[src/rtl/byte_sel_pipe.sv]
// byte_sel_pipe: registered N-to-1 channel selector with valid/ready on both
// sides. Two arbitration modes:
//   mode=0 : explicit select, channel 'sel' wins if it is valid and in range
//   mode=1 : round-robin, search starts one past the last granted channel
// The output is a single registered stage that can be refilled in the same
// cycle it drains, so it sustains one item per cycle.
//
// Ports:
//   clk, rst_n          clock, async active-low reset
//   mode, sel           arbitration mode and explicit channel index
//   in_data[NCH*WIDTH]  channel k at [k*WIDTH +: WIDTH]
//   in_valid/in_ready   per-channel handshake (at most one ready bit high)
//   out_data/out_ch     registered item and the channel that supplied it
//   out_valid/out_ready output handshake

// Per-channel eligibility and search-order rank. In round-robin mode the rank
// is the distance from the slot after rr_ptr, so the eligible lane with the
// lowest rank is the round-robin winner. In explicit mode at most one lane is
// eligible and rank is irrelevant.
module byte_sel_lane #(
  parameter int NCH  = 4,
  parameter int SELW = 2,
  parameter int K    = 0
) (
  input  logic            mode,
  input  logic [SELW-1:0] sel,
  input  logic [SELW-1:0] rr_ptr,
  input  logic            valid,
  output logic            elig,
  output logic [SELW-1:0] rank
);
  always_comb begin
    int r;
    r = K - int'(rr_ptr) - 1;
    if (r < 0) r = r + NCH;
    // sel values >= NCH match no lane, giving a silent no-grant
    elig = valid && (mode || (sel == SELW'(K)));
    rank = mode ? SELW'(r) : '0;
  end
endmodule

module byte_sel_pipe #(
  parameter  int WIDTH = 8,
  parameter  int NCH   = 4,
  localparam int SELW  = $clog2(NCH)
) (
  input  logic               clk,
  input  logic               rst_n,
  input  logic               mode,
  input  logic [SELW-1:0]    sel,
  input  logic [NCH*WIDTH-1:0] in_data,
  input  logic [NCH-1:0]     in_valid,
  output logic [NCH-1:0]     in_ready,
  output logic [WIDTH-1:0]   out_data,
  output logic [SELW-1:0]    out_ch,
  output logic               out_valid,
  input  logic               out_ready
);

  logic [SELW-1:0]           rr_ptr;
  logic [NCH-1:0]            elig;
  logic [NCH-1:0][SELW-1:0]  rank;
  logic [SELW-1:0]           g;
  logic                      grant;
  logic                      load;
  int                        best;

  for (genvar k = 0; k < NCH; k++) begin : g_lane
    byte_sel_lane #(.NCH(NCH), .SELW(SELW), .K(k)) u_lane (
      .mode   (mode),
      .sel    (sel),
      .rr_ptr (rr_ptr),
      .valid  (in_valid[k]),
      .elig   (elig[k]),
      .rank   (rank[k])
    );
  end

  // Min-rank reduction over eligible lanes; best==NCH means nobody asked.
  always_comb begin
    best = NCH;
    g    = '0;
    for (int k = 0; k < NCH; k++) begin
      if (elig[k] && (int'(rank[k]) < best)) begin
        best = int'(rank[k]);
        g    = SELW'(k);
      end
    end
    grant = (best < NCH);
  end

  // Output register is free when empty or draining this cycle.
  assign load     = !out_valid || out_ready;
  assign in_ready = (load && grant) ? (NCH'(1) << g) : '0;

  always_ff @(posedge clk or negedge rst_n) begin
    if (!rst_n) begin
      out_valid <= 1'b0;
      out_data  <= '0;
      out_ch    <= '0;
      rr_ptr    <= SELW'(NCH - 1);   // first round-robin grant lands on ch0
    end else if (load) begin
      if (grant) begin
        out_data  <= in_data[g*WIDTH +: WIDTH];
        out_ch    <= g;
        out_valid <= 1'b1;
        rr_ptr    <= g;              // tracked in both modes
      end else begin
        out_valid <= 1'b0;           // data/ch keep stale values
      end
    end
  end

endmodule

[config.mk]
export PLATFORM = ihp-sg13g2
export DESIGN_NAME = byte_sel_pipe
export DESIGN_NICKNAME = d
export VERILOG_FILES = /design/src/rtl/byte_sel_pipe.sv
export SDC_FILE = /design/constraint.sdc
export NUM_CORES = 1
export LEC_CHECK = 0
export ABC_CLOCK_PERIOD_IN_PS = 1900
export BUFFER_PORTS_ARGS = -buffer_cell sg13g2_buf_2
export CORE_MARGIN = 17
export CORE_UTILIZATION = 40
export DETAILED_ROUTE_END_ITERATION = 6
export GPL_TIMING_DRIVEN = 0
export HOLD_SLACK_MARGIN = 0.12
export PLACE_DENSITY = 0.72
export REMOVE_ABC_BUFFERS = 1
export SKIP_LAST_GASP = 1
export SYNTH_ARGS = -nofsm -noshare
export SYNTH_HDL_FRONTEND = slang
export SYNTH_SLANG_ARGS = --single-unit
[constraint.sdc]
create_clock -name clk -period 1.9 [get_ports clk]
set_clock_uncertainty 0.15 [all_clocks]
set_input_delay 0.475 -clock clk [delete_from_list [all_inputs] [get_ports clk]]
set_output_delay 0.475 -clock clk [all_outputs]
set_load 0.03 [all_outputs]
# Word-level counts from Yosys, hierarchy flattened
# Cells that the tools add are included.
[op_classes]
n_shift = 2
n_lt_le_gt_ge = 8
muxes = 17
n_reduce_logical = 16
add_sub_neg = 12
eq_ne = 3
[ops]
columns = ["op", "n"]
rows = [
  ["32-bit by 1-bit less-than comparator with 1-bit output (second input constant)", 4],
  ["3-bit by 32-bit less-than comparator with 1-bit output", 2],
  ["32-bit 2-to-1 mux", 2],
  ["32-bit by 4-bit less-than comparator with 1-bit output (second input constant)", 1],
  ["32-bit by 6-bit indexed part select with 8-bit output", 1],
  ["2-bit 2-to-1 mux", 10],
  ["3-bit by 2-bit subtractor with 4-bit output (second input constant)", 4],
  ["2-bit by 1-bit adder with 2-bit output (second input constant)", 4],
  ["1-bit logical AND", 8],
  ["3-bit 2-to-1 mux", 2],
  ["1-bit by 2-bit subtractor with 3-bit output (first input constant)", 2],
  ["2-bit by 2-bit subtractor with 3-bit output (first input constant)", 2],
  ["1-bit logical OR", 5],
  ["2-bit == test (second input constant)", 2],
  ["4-bit 2-to-1 mux", 1],
  ["1-bit by 2-bit left shift with 4-bit output (first input constant)", 1],
  ["2-bit by 3-bit less-than comparator with 1-bit output", 1],
  ["2-bit by 1-bit == test with 1-bit output (second input constant)", 1],
  ["2-bit logical NOT", 1],
  ["1-bit 2-to-1 mux", 2],
  ["2-bit AND reduction", 1],
  ["1-bit logical NOT", 1],
]
[word_totals]
word_cells = 62
inputBits = 42
reg_bits = 13

# Longest topological paths before layout
# Gate-level depths: netlist of run 1.
[logic_depth]
word_depth = 18
depth_mapped = 7

# Hierarchy
# From an unflattened synthesis of run 1, not the netlist that was laid out.
[unflattened]
cells_unflattened = 155
hier_area_um2 = 2127.8
[modules_own_cells]
columns = ["module", "area_each_um2", "n_inst", "cells_per_inst", "seq_area_each_um2"]
rows = [
  ["byte_sel_pipe", 1911.8, 1, 131, 636.9],
  ["byte_sel_lane (g_lane[1].u_lane)", 65.3, 1, 7, 0.0],
  ["byte_sel_lane (g_lane[2].u_lane)", 50.8, 1, 6, 0.0],
  ["byte_sel_lane (g_lane[3].u_lane)", 50.8, 1, 5, 0.0],
  ["byte_sel_lane (g_lane[0].u_lane)", 49.0, 1, 6, 0.0],
]

# Worst setup path after synthesis of run 1
# OpenSTA, ideal clock, no wires.
[synth_timing]
path_type = "in2out"
start = "input sel[0]"
end = "output in_ready[0]"
t_arrival_ns = 1.377
stages = 7
required_time_ns = 1.275
setup_slack_ns = -0.102
cell_sequence = "mux2_1 a22oi_1 nor2b_1 a221oi_1 buf_4 nand2_1 nor2_1"
[synth_between]
elab_chain_cells = 16
elab_cells_between_ends = 29
classes_between = "4 x order compare; 3 x eq/ne; 1 x shift; 8 x mux; 13 x reduce/logical"
[synth_lines]
columns = ["element", "line_no", "rtl"]
rows = [
  ["from (decl)", "50", "input logic [SELW-1:0] sel,"],
  ["2-bit logical NOT", "37", "elig = valid && (mode || (sel == SELW'(K)));"],
  ["1-bit logical OR", "37", ""],
  ["1-bit logical AND", "37", ""],
  ["3-bit 2-to-1 mux", "84", "if (elig[k] && (int'(rank[k]) < best)) begin"],
  ["2-bit by 3-bit less-than comparator with 1-bit output", "84", ""],
  ["1-bit logical AND", "84", ""],
  ["3-bit 2-to-1 mux", "84", ""],
  ["3-bit by 32-bit less-than comparator with 1-bit output", "84", ""],
  ["1-bit logical AND", "84", ""],
  ["32-bit 2-to-1 mux", "84", ""],
  ["3-bit by 32-bit less-than comparator with 1-bit output", "84", ""],
  ["1-bit logical AND", "84", ""],
  ["32-bit 2-to-1 mux", "84", ""],
  ["32-bit by 4-bit less-than comparator with 1-bit output", "89", "grant = (best < NCH);"],
  ["1-bit logical AND", "94", "assign in_ready = (load && grant) ? (NCH'(1) << g) : '0;"],
  ["4-bit 2-to-1 mux *", "94", ""],
  ["to (decl)", "53", "output logic [NCH-1:0] in_ready,"],
]
# Mark *: on every way between the ends. The rest lies on a longest branch, timed or not.

# Final worst setup path of run 1
# Ends and elaborated chain as after synthesis.

==> results.md, run 1 <==
* Status: finished with violations
* Violated checks: negative setup slack
* Crit path time final at between 2 and 2.5 ns
* P per Cell Area at about 320 nW/um^2
* Sort of element at the end of the critical path: output pin
* DRC Markers at 0
* Total count of max-transition violations in the final report at 0
* Combined area of all synthesized cells at approximately 1900 um^2
* Clock root cell: sg13g2_buf_2
* Post-synth cell types at 21
* CTS sink cnt at 13
* Min-Delay Path Class: flop to flop
* Synth Area per Inst at ~13 um^2
* Horizontal die dimension at around 100 um
* Post-route insts no fill at around 230
* Maximum clock frequency at a little under 500 MHz
* Clock Tree Buf Depth at 2
* Mapped Cells at 145
* Final net count at 272
* Startpoint of the most critical setup path: sel[0]
* Worst Setup Slack, final at -0.136 ns
* TritonCTS Buffers at 3
* Total via count in the routed design at around 1300
* Worst-skew pair later-pin latency at 0.18 ns
* Placed standard-cell area at 2390 um^2
* Hold slack at between 0.15 and 0.2 ns
* Multi-input combinational cell area at roughly 1000 um^2
* # rows at 17
* Worst Setup Path Type: input port to output pin
* Port bufs at between 50 and 60
* H-tree depth at 1
* Critical path peak fanout at 5
* Via/cell ratio at roughly 5.7
* Largest incremental delay on the critical path at approximately 0.15 ns
* Hold Vio Cnt, Final at 0
* Detailed Route WL at about 5400 um
* Worst path buffer plus inverter count at 3
* Worst IR drop on VDD at roughly 4.8 mV
* Sort of element at the start of the critical path: input port
* Count of filler cells inserted in the layout at between 200 and 250
* Worst reg2reg setup slack at 0.27 ns
* Category of cells accounting for the largest share of critical-path delay: buffers and inverters
* Footprint of the flip-flops and latches at 637 um^2
* Total power at slightly below 0.9 mW
* Crit path max-delay cell type: sg13g2_buf_2
* Effective utilization at floorplan at between 40 and 50%
* Share of the yosys chip area belonging to registers at about 34%
* Final standard cell area without fillers at around 2700 um^2
* Rel. slew slack at 81.1%
* Leftover overflow at the end of global routing at 0
* Dpl hpwl at approximately 4000 um
* WL per Instance at between 20 and 25 um
* Die Y-Extent at about 100 um
* Share of layout cells above drive strength 1 at 30.6%
* Share of the clock period used by the worst path after layout at 107%
* Pins over their fanout limit at 0
* Count of placed standard cells including taps at ~200
* FF+latch count, synth at 13
* Pre-CTS WS at -0.468 ns
* Total routing resource utilization after global routing at roughly 7.2%
* Cell-by-cell trace of the critical path: buf_16, mux2_1, a22oi_1, nor2b_2, a221oi_1, buf_2, nand2_2, nor2_2, buf_8
* Antenna diodes at 0
* Static power due to leakage at ~120 nW
* Endpoint of the worst setup timing path: in_ready[0]
* Setup repair after global routing missed its margin: true
* Clock-pin slew of the registers on the worst-case setup and hold paths at approximately 0.080 ns
* Number of global-route vias before repair at 1303
* CTS tree: done
* Setup Viol. Count Final at 4
* Area added between synthesis and finish at 44.0%
* Hold buffer count at CTS at 0
* DR iter-0 viols at 92
* Cell count along the critical path at 9
* Top-Level Pins at 57
* Data arrival, critical path at roughly 1.4 ns
* Routability congestion estimate from global placement at between 0.5 and 0.6
* Total Neg Setup Slack at -0.422 ns
* First-pass GRT wire length at 8460 um
* Reg2reg path depth at 11
* Total die area at approximately 11000 um^2
* Start of the worst register-to-register path: rr_ptr[0]$_DFFE_PN1P_
* Antenna viol nets, final at 0
* Number of synthesis warnings at 1
* Core region area at between 4000 and 5000 um^2
* Worst-Margin Slew at ~0.47 ns
* Maximum Capacitance Violations at 0
* Number of iterations in the first detailed-routing pass at 4
* Initial antenna violation count at 0
* Req. time, crit path at approximately 1.3 ns
* Post-layout utilization of the core at 62.2%
* Tap cells at 0
* Largest net degree at the start of global routing at 9
* Reg-to-Reg End: rr_ptr[0]$_DFFE_PN1P_
## worst min-delay path by stage
| stage | from | end | slack (ns) | cells past startpoint |
|---|---|---|---|---|
| after floorplan | rr_ptr[0]$_DFFE_PN1P_ | rr_ptr[0]$_DFFE_PN1P_ | 0.19 | 1 |
| after global placement | out_data[2]$_DFFE_PN0P_ | out_data[2]$_DFFE_PN0P_ | 0.12 | 2 |
| after detailed placement | out_data[4]$_DFFE_PN0P_ | out_data[4]$_DFFE_PN0P_ | 0.13 | 2 |
| after CTS | out_data[4]$_DFFE_PN0P_ | out_data[4]$_DFFE_PN0P_ | 0.15 | 2 |
| after global routing | out_data[7]$_DFFE_PN0P_ | out_data[7]$_DFFE_PN0P_ | 0.17 | 2 |
| final | out_data[4]$_DFFE_PN0P_ | out_data[4]$_DFFE_PN0P_ | 0.15 | 2 |
## cells in the mapped netlist, drive strengths merged
library cell,count,area (um^2)
and3,4,50.8
nand3b,1,12.7
a221oi,4,58.1
a21oi,9,81.6
nor2,3,21.8
inv,32,174
nand3,2,18.1
mux2,10,181
or2,3,27.2
o21ai,13,118
a22oi,11,119
nor2b,6,54.4
dfrbpq,13,637
buf,6,70.8
nand2,13,94.3
nand2b,4,36.3
a21o,10,127
and2,1,9.07
## worst min-delay path: stages, from the launching register on
cell             delay, ns
sg13g2_dfrbpq_1       0.20
sg13g2_nand2_1        0.04
sg13g2_a22oi_1        0.04
## cells by family after synthesis
| group | share of synthesized area [%] |
|---|---|
| AOI/OAI and AO/OA | 26.6 |
| buffers and inverters | 12.9 |
| and+or+nand+nor | 17.2 |
| DFF | 33.7 |
| muxes | 9.59 |
## area by class of cell
class	count	share of cell area, %
Multi-Input combinational cell	94	37.9
Clock buffer	3	0.999
Clock inverter	1	0.200
Sequential cell	13	23.4
Timing Repair Buffer	86	31.1
Inverter	32	6.39
## state kept, by name, summed over array words and instances (netlist names)
| register | flops |
|---|---|
| rr_ptr | 2 |
| out_valid | 1 |
| out_data | 8 |
| out_ch | 2 |
## what timing repair did
item | in CTS | in global routing
setup endpoints to repair | 4 | 6
gates resized for setup | 17 | 6
setup buffers | 19 | 7
pin swaps | 7 | 6
## report_power, final
part | switching [mW] | total [mW] | internal (mW)
Sequential | 0.0244 | 0.462 | 0.437
Combinational | 0.179 | 0.332 | 0.154
Clock | 0.0565 | 0.0899 | 0.0334
## routing by layer
| metal | wire [um] | GRT usage, % |
|---|---|---|
| Metal2 | 2980 | 20.3 |
| Metal3 | 2020 | 9.35 |
| Metal4 | 356 | 0.786 |
| Metal5 | 0 | 0 |
## layout by cell type (no fill, tap or decap), types with 2 or more instances in the layout
master and count:
sg13g2_mux2_1 10, sg13g2_a22oi_1 11, sg13g2_nor2_2 2, sg13g2_nand2b_1 4
sg13g2_o21ai_1 13, sg13g2_a21o_1 10, sg13g2_inv_1 33, sg13g2_and3_1 3
sg13g2_a221oi_1 4, sg13g2_buf_8 5, sg13g2_nand2_1 11, sg13g2_a21oi_1 8
sg13g2_buf_2 56, sg13g2_nor2b_1 5, sg13g2_nand3_1 2, sg13g2_or2_1 3
sg13g2_nand2_2 2, sg13g2_buf_1 26, sg13g2_dfrbpq_1 13
No activity file was read; power rests on OpenSTA's default activity.
==> inputs of run 2 (changes only) <==
--- a/config.mk
+++ b/config.mk
@@ -13,7 +13,6 @@
 export GPL_TIMING_DRIVEN = 0
 export HOLD_SLACK_MARGIN = 0.12
 export PLACE_DENSITY = 0.72
-export REMOVE_ABC_BUFFERS = 1
 export SKIP_LAST_GASP = 1
 export SYNTH_ARGS = -nofsm -noshare
 export SYNTH_HDL_FRONTEND = slang
==> constraint.sdc (replaced) <==
create_clock -name clk -period 1.9 [get_ports clk]
set_clock_uncertainty 0.15 [all_clocks]
set_input_delay 0.095 -clock clk [delete_from_list [all_inputs] [get_ports clk]]
set_output_delay 0.095 -clock clk [all_outputs]
set_load 0.03 [all_outputs]
==> results.md, run 2 (synthesis results as in run 1) <==
* Clock root cell: sg13g2_buf_2
* Antenna diodes at 0
* P per Cell Area at about 320 nW/um^2
* Min-Delay Path Class: input port to flop
* Setup repair after global routing missed its margin: false
* Reg2reg path depth at 9
* Number of iterations in the first detailed-routing pass at 4
* WL per Instance at 22.8 um
* Tap cells at 0
* Routability congestion estimate from global placement at roughly 0.56
* DRC Markers at 0
* Dpl hpwl at 4200 um
* CTS tree: done
* Worst Setup Path Type: flop to flop
* Top register by number of flip-flops: out_data
* Share of layout cells above drive strength 1 at just under 30%
* Total Neg Setup Slack at 0 ns
* Final net count at 276
* Worst Setup Slack, final at around 0.096 ns
* Effective utilization at floorplan at 43.2%
* Total via count in the routed design at roughly 1200
* Sort of element at the end of the critical path: flop
* # rows at 17
* Share of the clock period used by the worst path after layout at roughly 95%
* Total routing resource utilization after global routing at 6.93%
* Worst IR drop on VDD at around 3.5 mV
* Clock-pin slew of the registers on the worst-case setup and hold paths at about 0.07 ns
* Clock Tree Buf Depth at 2
* Die Y-Extent at roughly 100 um
* Post-route Metal2 wirelength at 3270 um
* CTS sink cnt at 13
* Largest net degree at the start of global routing at 9
* H-tree depth at 1
* Worst-Margin Slew at between 0.2 and 0.3 ns
* Detailed Route WL at between 5000 and 6000 um
* Rel. slew slack at 89.5%
* First-pass GRT wire length at 8110 um
* Source of the worst hold timing path: in_data[2]
* Req. time, crit path at 1.81 ns
* Worst reg2reg setup slack at between 0.09 and 0.1 ns
* Maximum Capacitance Violations at 0
* Number of global-route vias before repair at 1283
* Port bufs at 56
* Core region area at around 4400 um^2
* Pins over their fanout limit at 0
* Top-Level Pins at 57
* Metal4 wire len at 131 um
* Placed standard-cell area at around 2500 um^2
* Total count of max-transition violations in the final report at 0
* Hold Crit Endpoint: out_data[2]$_DFFE_PN0P_
* Hold Vio Cnt, Final at 0
* Pre-CTS WS at 0.214 ns
* Via/cell ratio at around 5.2
* Total nets after synthesis at around 190
* Leading cell type in the layout, fill and taps excluded: sg13g2_buf_2
* Sort of element at the start of the critical path: flop
* Leading cell types in the layout, fill and taps excluded: sg13g2_buf_2, sg13g2_inv_1, sg13g2_dlygate4sd3_1, sg13g2_nand2_1, sg13g2_o21ai_1
* Static power due to leakage at 117 nW
* Maximum clock frequency at ~550 MHz
* Count of cells along the worst hold path at 5
* Reg-to-Reg End: out_data[0]$_DFFE_PN0P_
* Final standard cell area without fillers at 2840 um^2
* Total power at 0.895 mW
* Wire length on Metal3 at roughly 1900 um
* Max FFs per register at 8
* Status: finished, final reports clean
* Critical path peak fanout at 8
* Initial antenna violation count at 0
* Start of the worst register-to-register path: rr_ptr[1]$_DFFE_PN1P_
* Registers with the highest flip-flop counts: out_data: 8 flops, out_ch: 2 flops, rr_ptr: 2 flops
* Setup Viol. Count Final at 0
* Total die area at ~11000 um^2
* DR iter-0 viols at 48
* Crit path time final at approximately 1.8 ns
* Antenna viol nets, final at 0
* TritonCTS Buffers at 3
* Data arrival, critical path at around 1.7 ns
* Area added between synthesis and finish at 49.9%
* Leftover overflow at the end of global routing at 0
* Horizontal die dimension at 103 um
* Worst-skew pair later-pin latency at around 0.17 ns
-- run 2: cell types whose count changed in the layout (fill, tap and decap cells not counted), sizes merged --
| cell | before | now |
|---|---|---|
| buf | 89 | 73 |
| dlygate4sd3 | 0 | 20 |
-- run 2: stage by stage --
step / hold slack [ns] / cells / utilization, %
6_report: 0.134 / 233 / 64.7
5_1_grt: 0.134 / 233 / 64.7
4_1_cts: 0.121 / 232 / 64.2
3_5_place_dp: 0.122 / 208 / 56.0
3_3_place_gp: 0.118 / 201 / 54.8
2_1_floorplan: 0.0420 / 145 / -
-- run 2: cell type report --
class / instances / area, um^2
sequential: 13 / 639
fill: 237 / 1540
clock inverter: 1 / 5.44
buffer: 6 / 70.8
inverter: 32 / 174
timing repair buffer: 84 / 904
clock buffer: 3 / 27.2
multi-input combinational: 94 / 1020
-- run 2: worst max path at each step --
stage | start | to | depth (start not counted)
2_1_floorplan | rr_ptr[0]$_DFFE_PN1P_ | in_ready[0] | 6
3_3_place_gp | sel[0] | in_ready[0] | 9
4_1_cts | rr_ptr[0]$_DFFE_PN1P_ | out_data[3]$_DFFE_PN0P_ | 8
5_1_grt | rr_ptr[1]$_DFFE_PN1P_ | out_data[0]$_DFFE_PN0P_ | 9
3_5_place_dp | sel[0] | in_ready[0] | 10
6_report | rr_ptr[1]$_DFFE_PN1P_ | out_data[0]$_DFFE_PN0P_ | 9
-- run 2: worst max-delay path, cell delays in order (launching register included) --
cell                  delay, ns
sg13g2_dfrbpq_1            0.24
sg13g2_nand3b_1            0.15
sg13g2_a21oi_2             0.10
sg13g2_nor2_1              0.06
sg13g2_a22oi_1             0.13
sg13g2_and3_1              0.16
sg13g2_buf_8               0.08
sg13g2_buf_2               0.12
sg13g2_a22oi_1             0.11
sg13g2_dlygate4sd3_1       0.40
-- run 2: where the power goes --
| part | switching (mW) | internal (mW) |
|---|---|---|
| Combinational | 0.175 | 0.169 |
| Clock | 0.0535 | 0.0333 |
| Sequential | 0.0265 | 0.439 |
| Total | 0.255 | 0.641 |
-- run 2: what timing repair did --
action / in CTS / in global routing
endpoints found under the setup margin: 0 / 5
gates resized for setup: 0 / 6
hold buffers: 20 / 0
endpoints found under the hold margin: 14 / 0
setup buffers: 0 / 1
-- run 2: routing by layer --
layer	part of all wire (%)	GRT usage, %	up-vias
Metal3	36	9.41	33
Metal4	2.5	0	0
Metal1	-	-	669
Metal2	62	19.7	517
Metal5	0	0	-
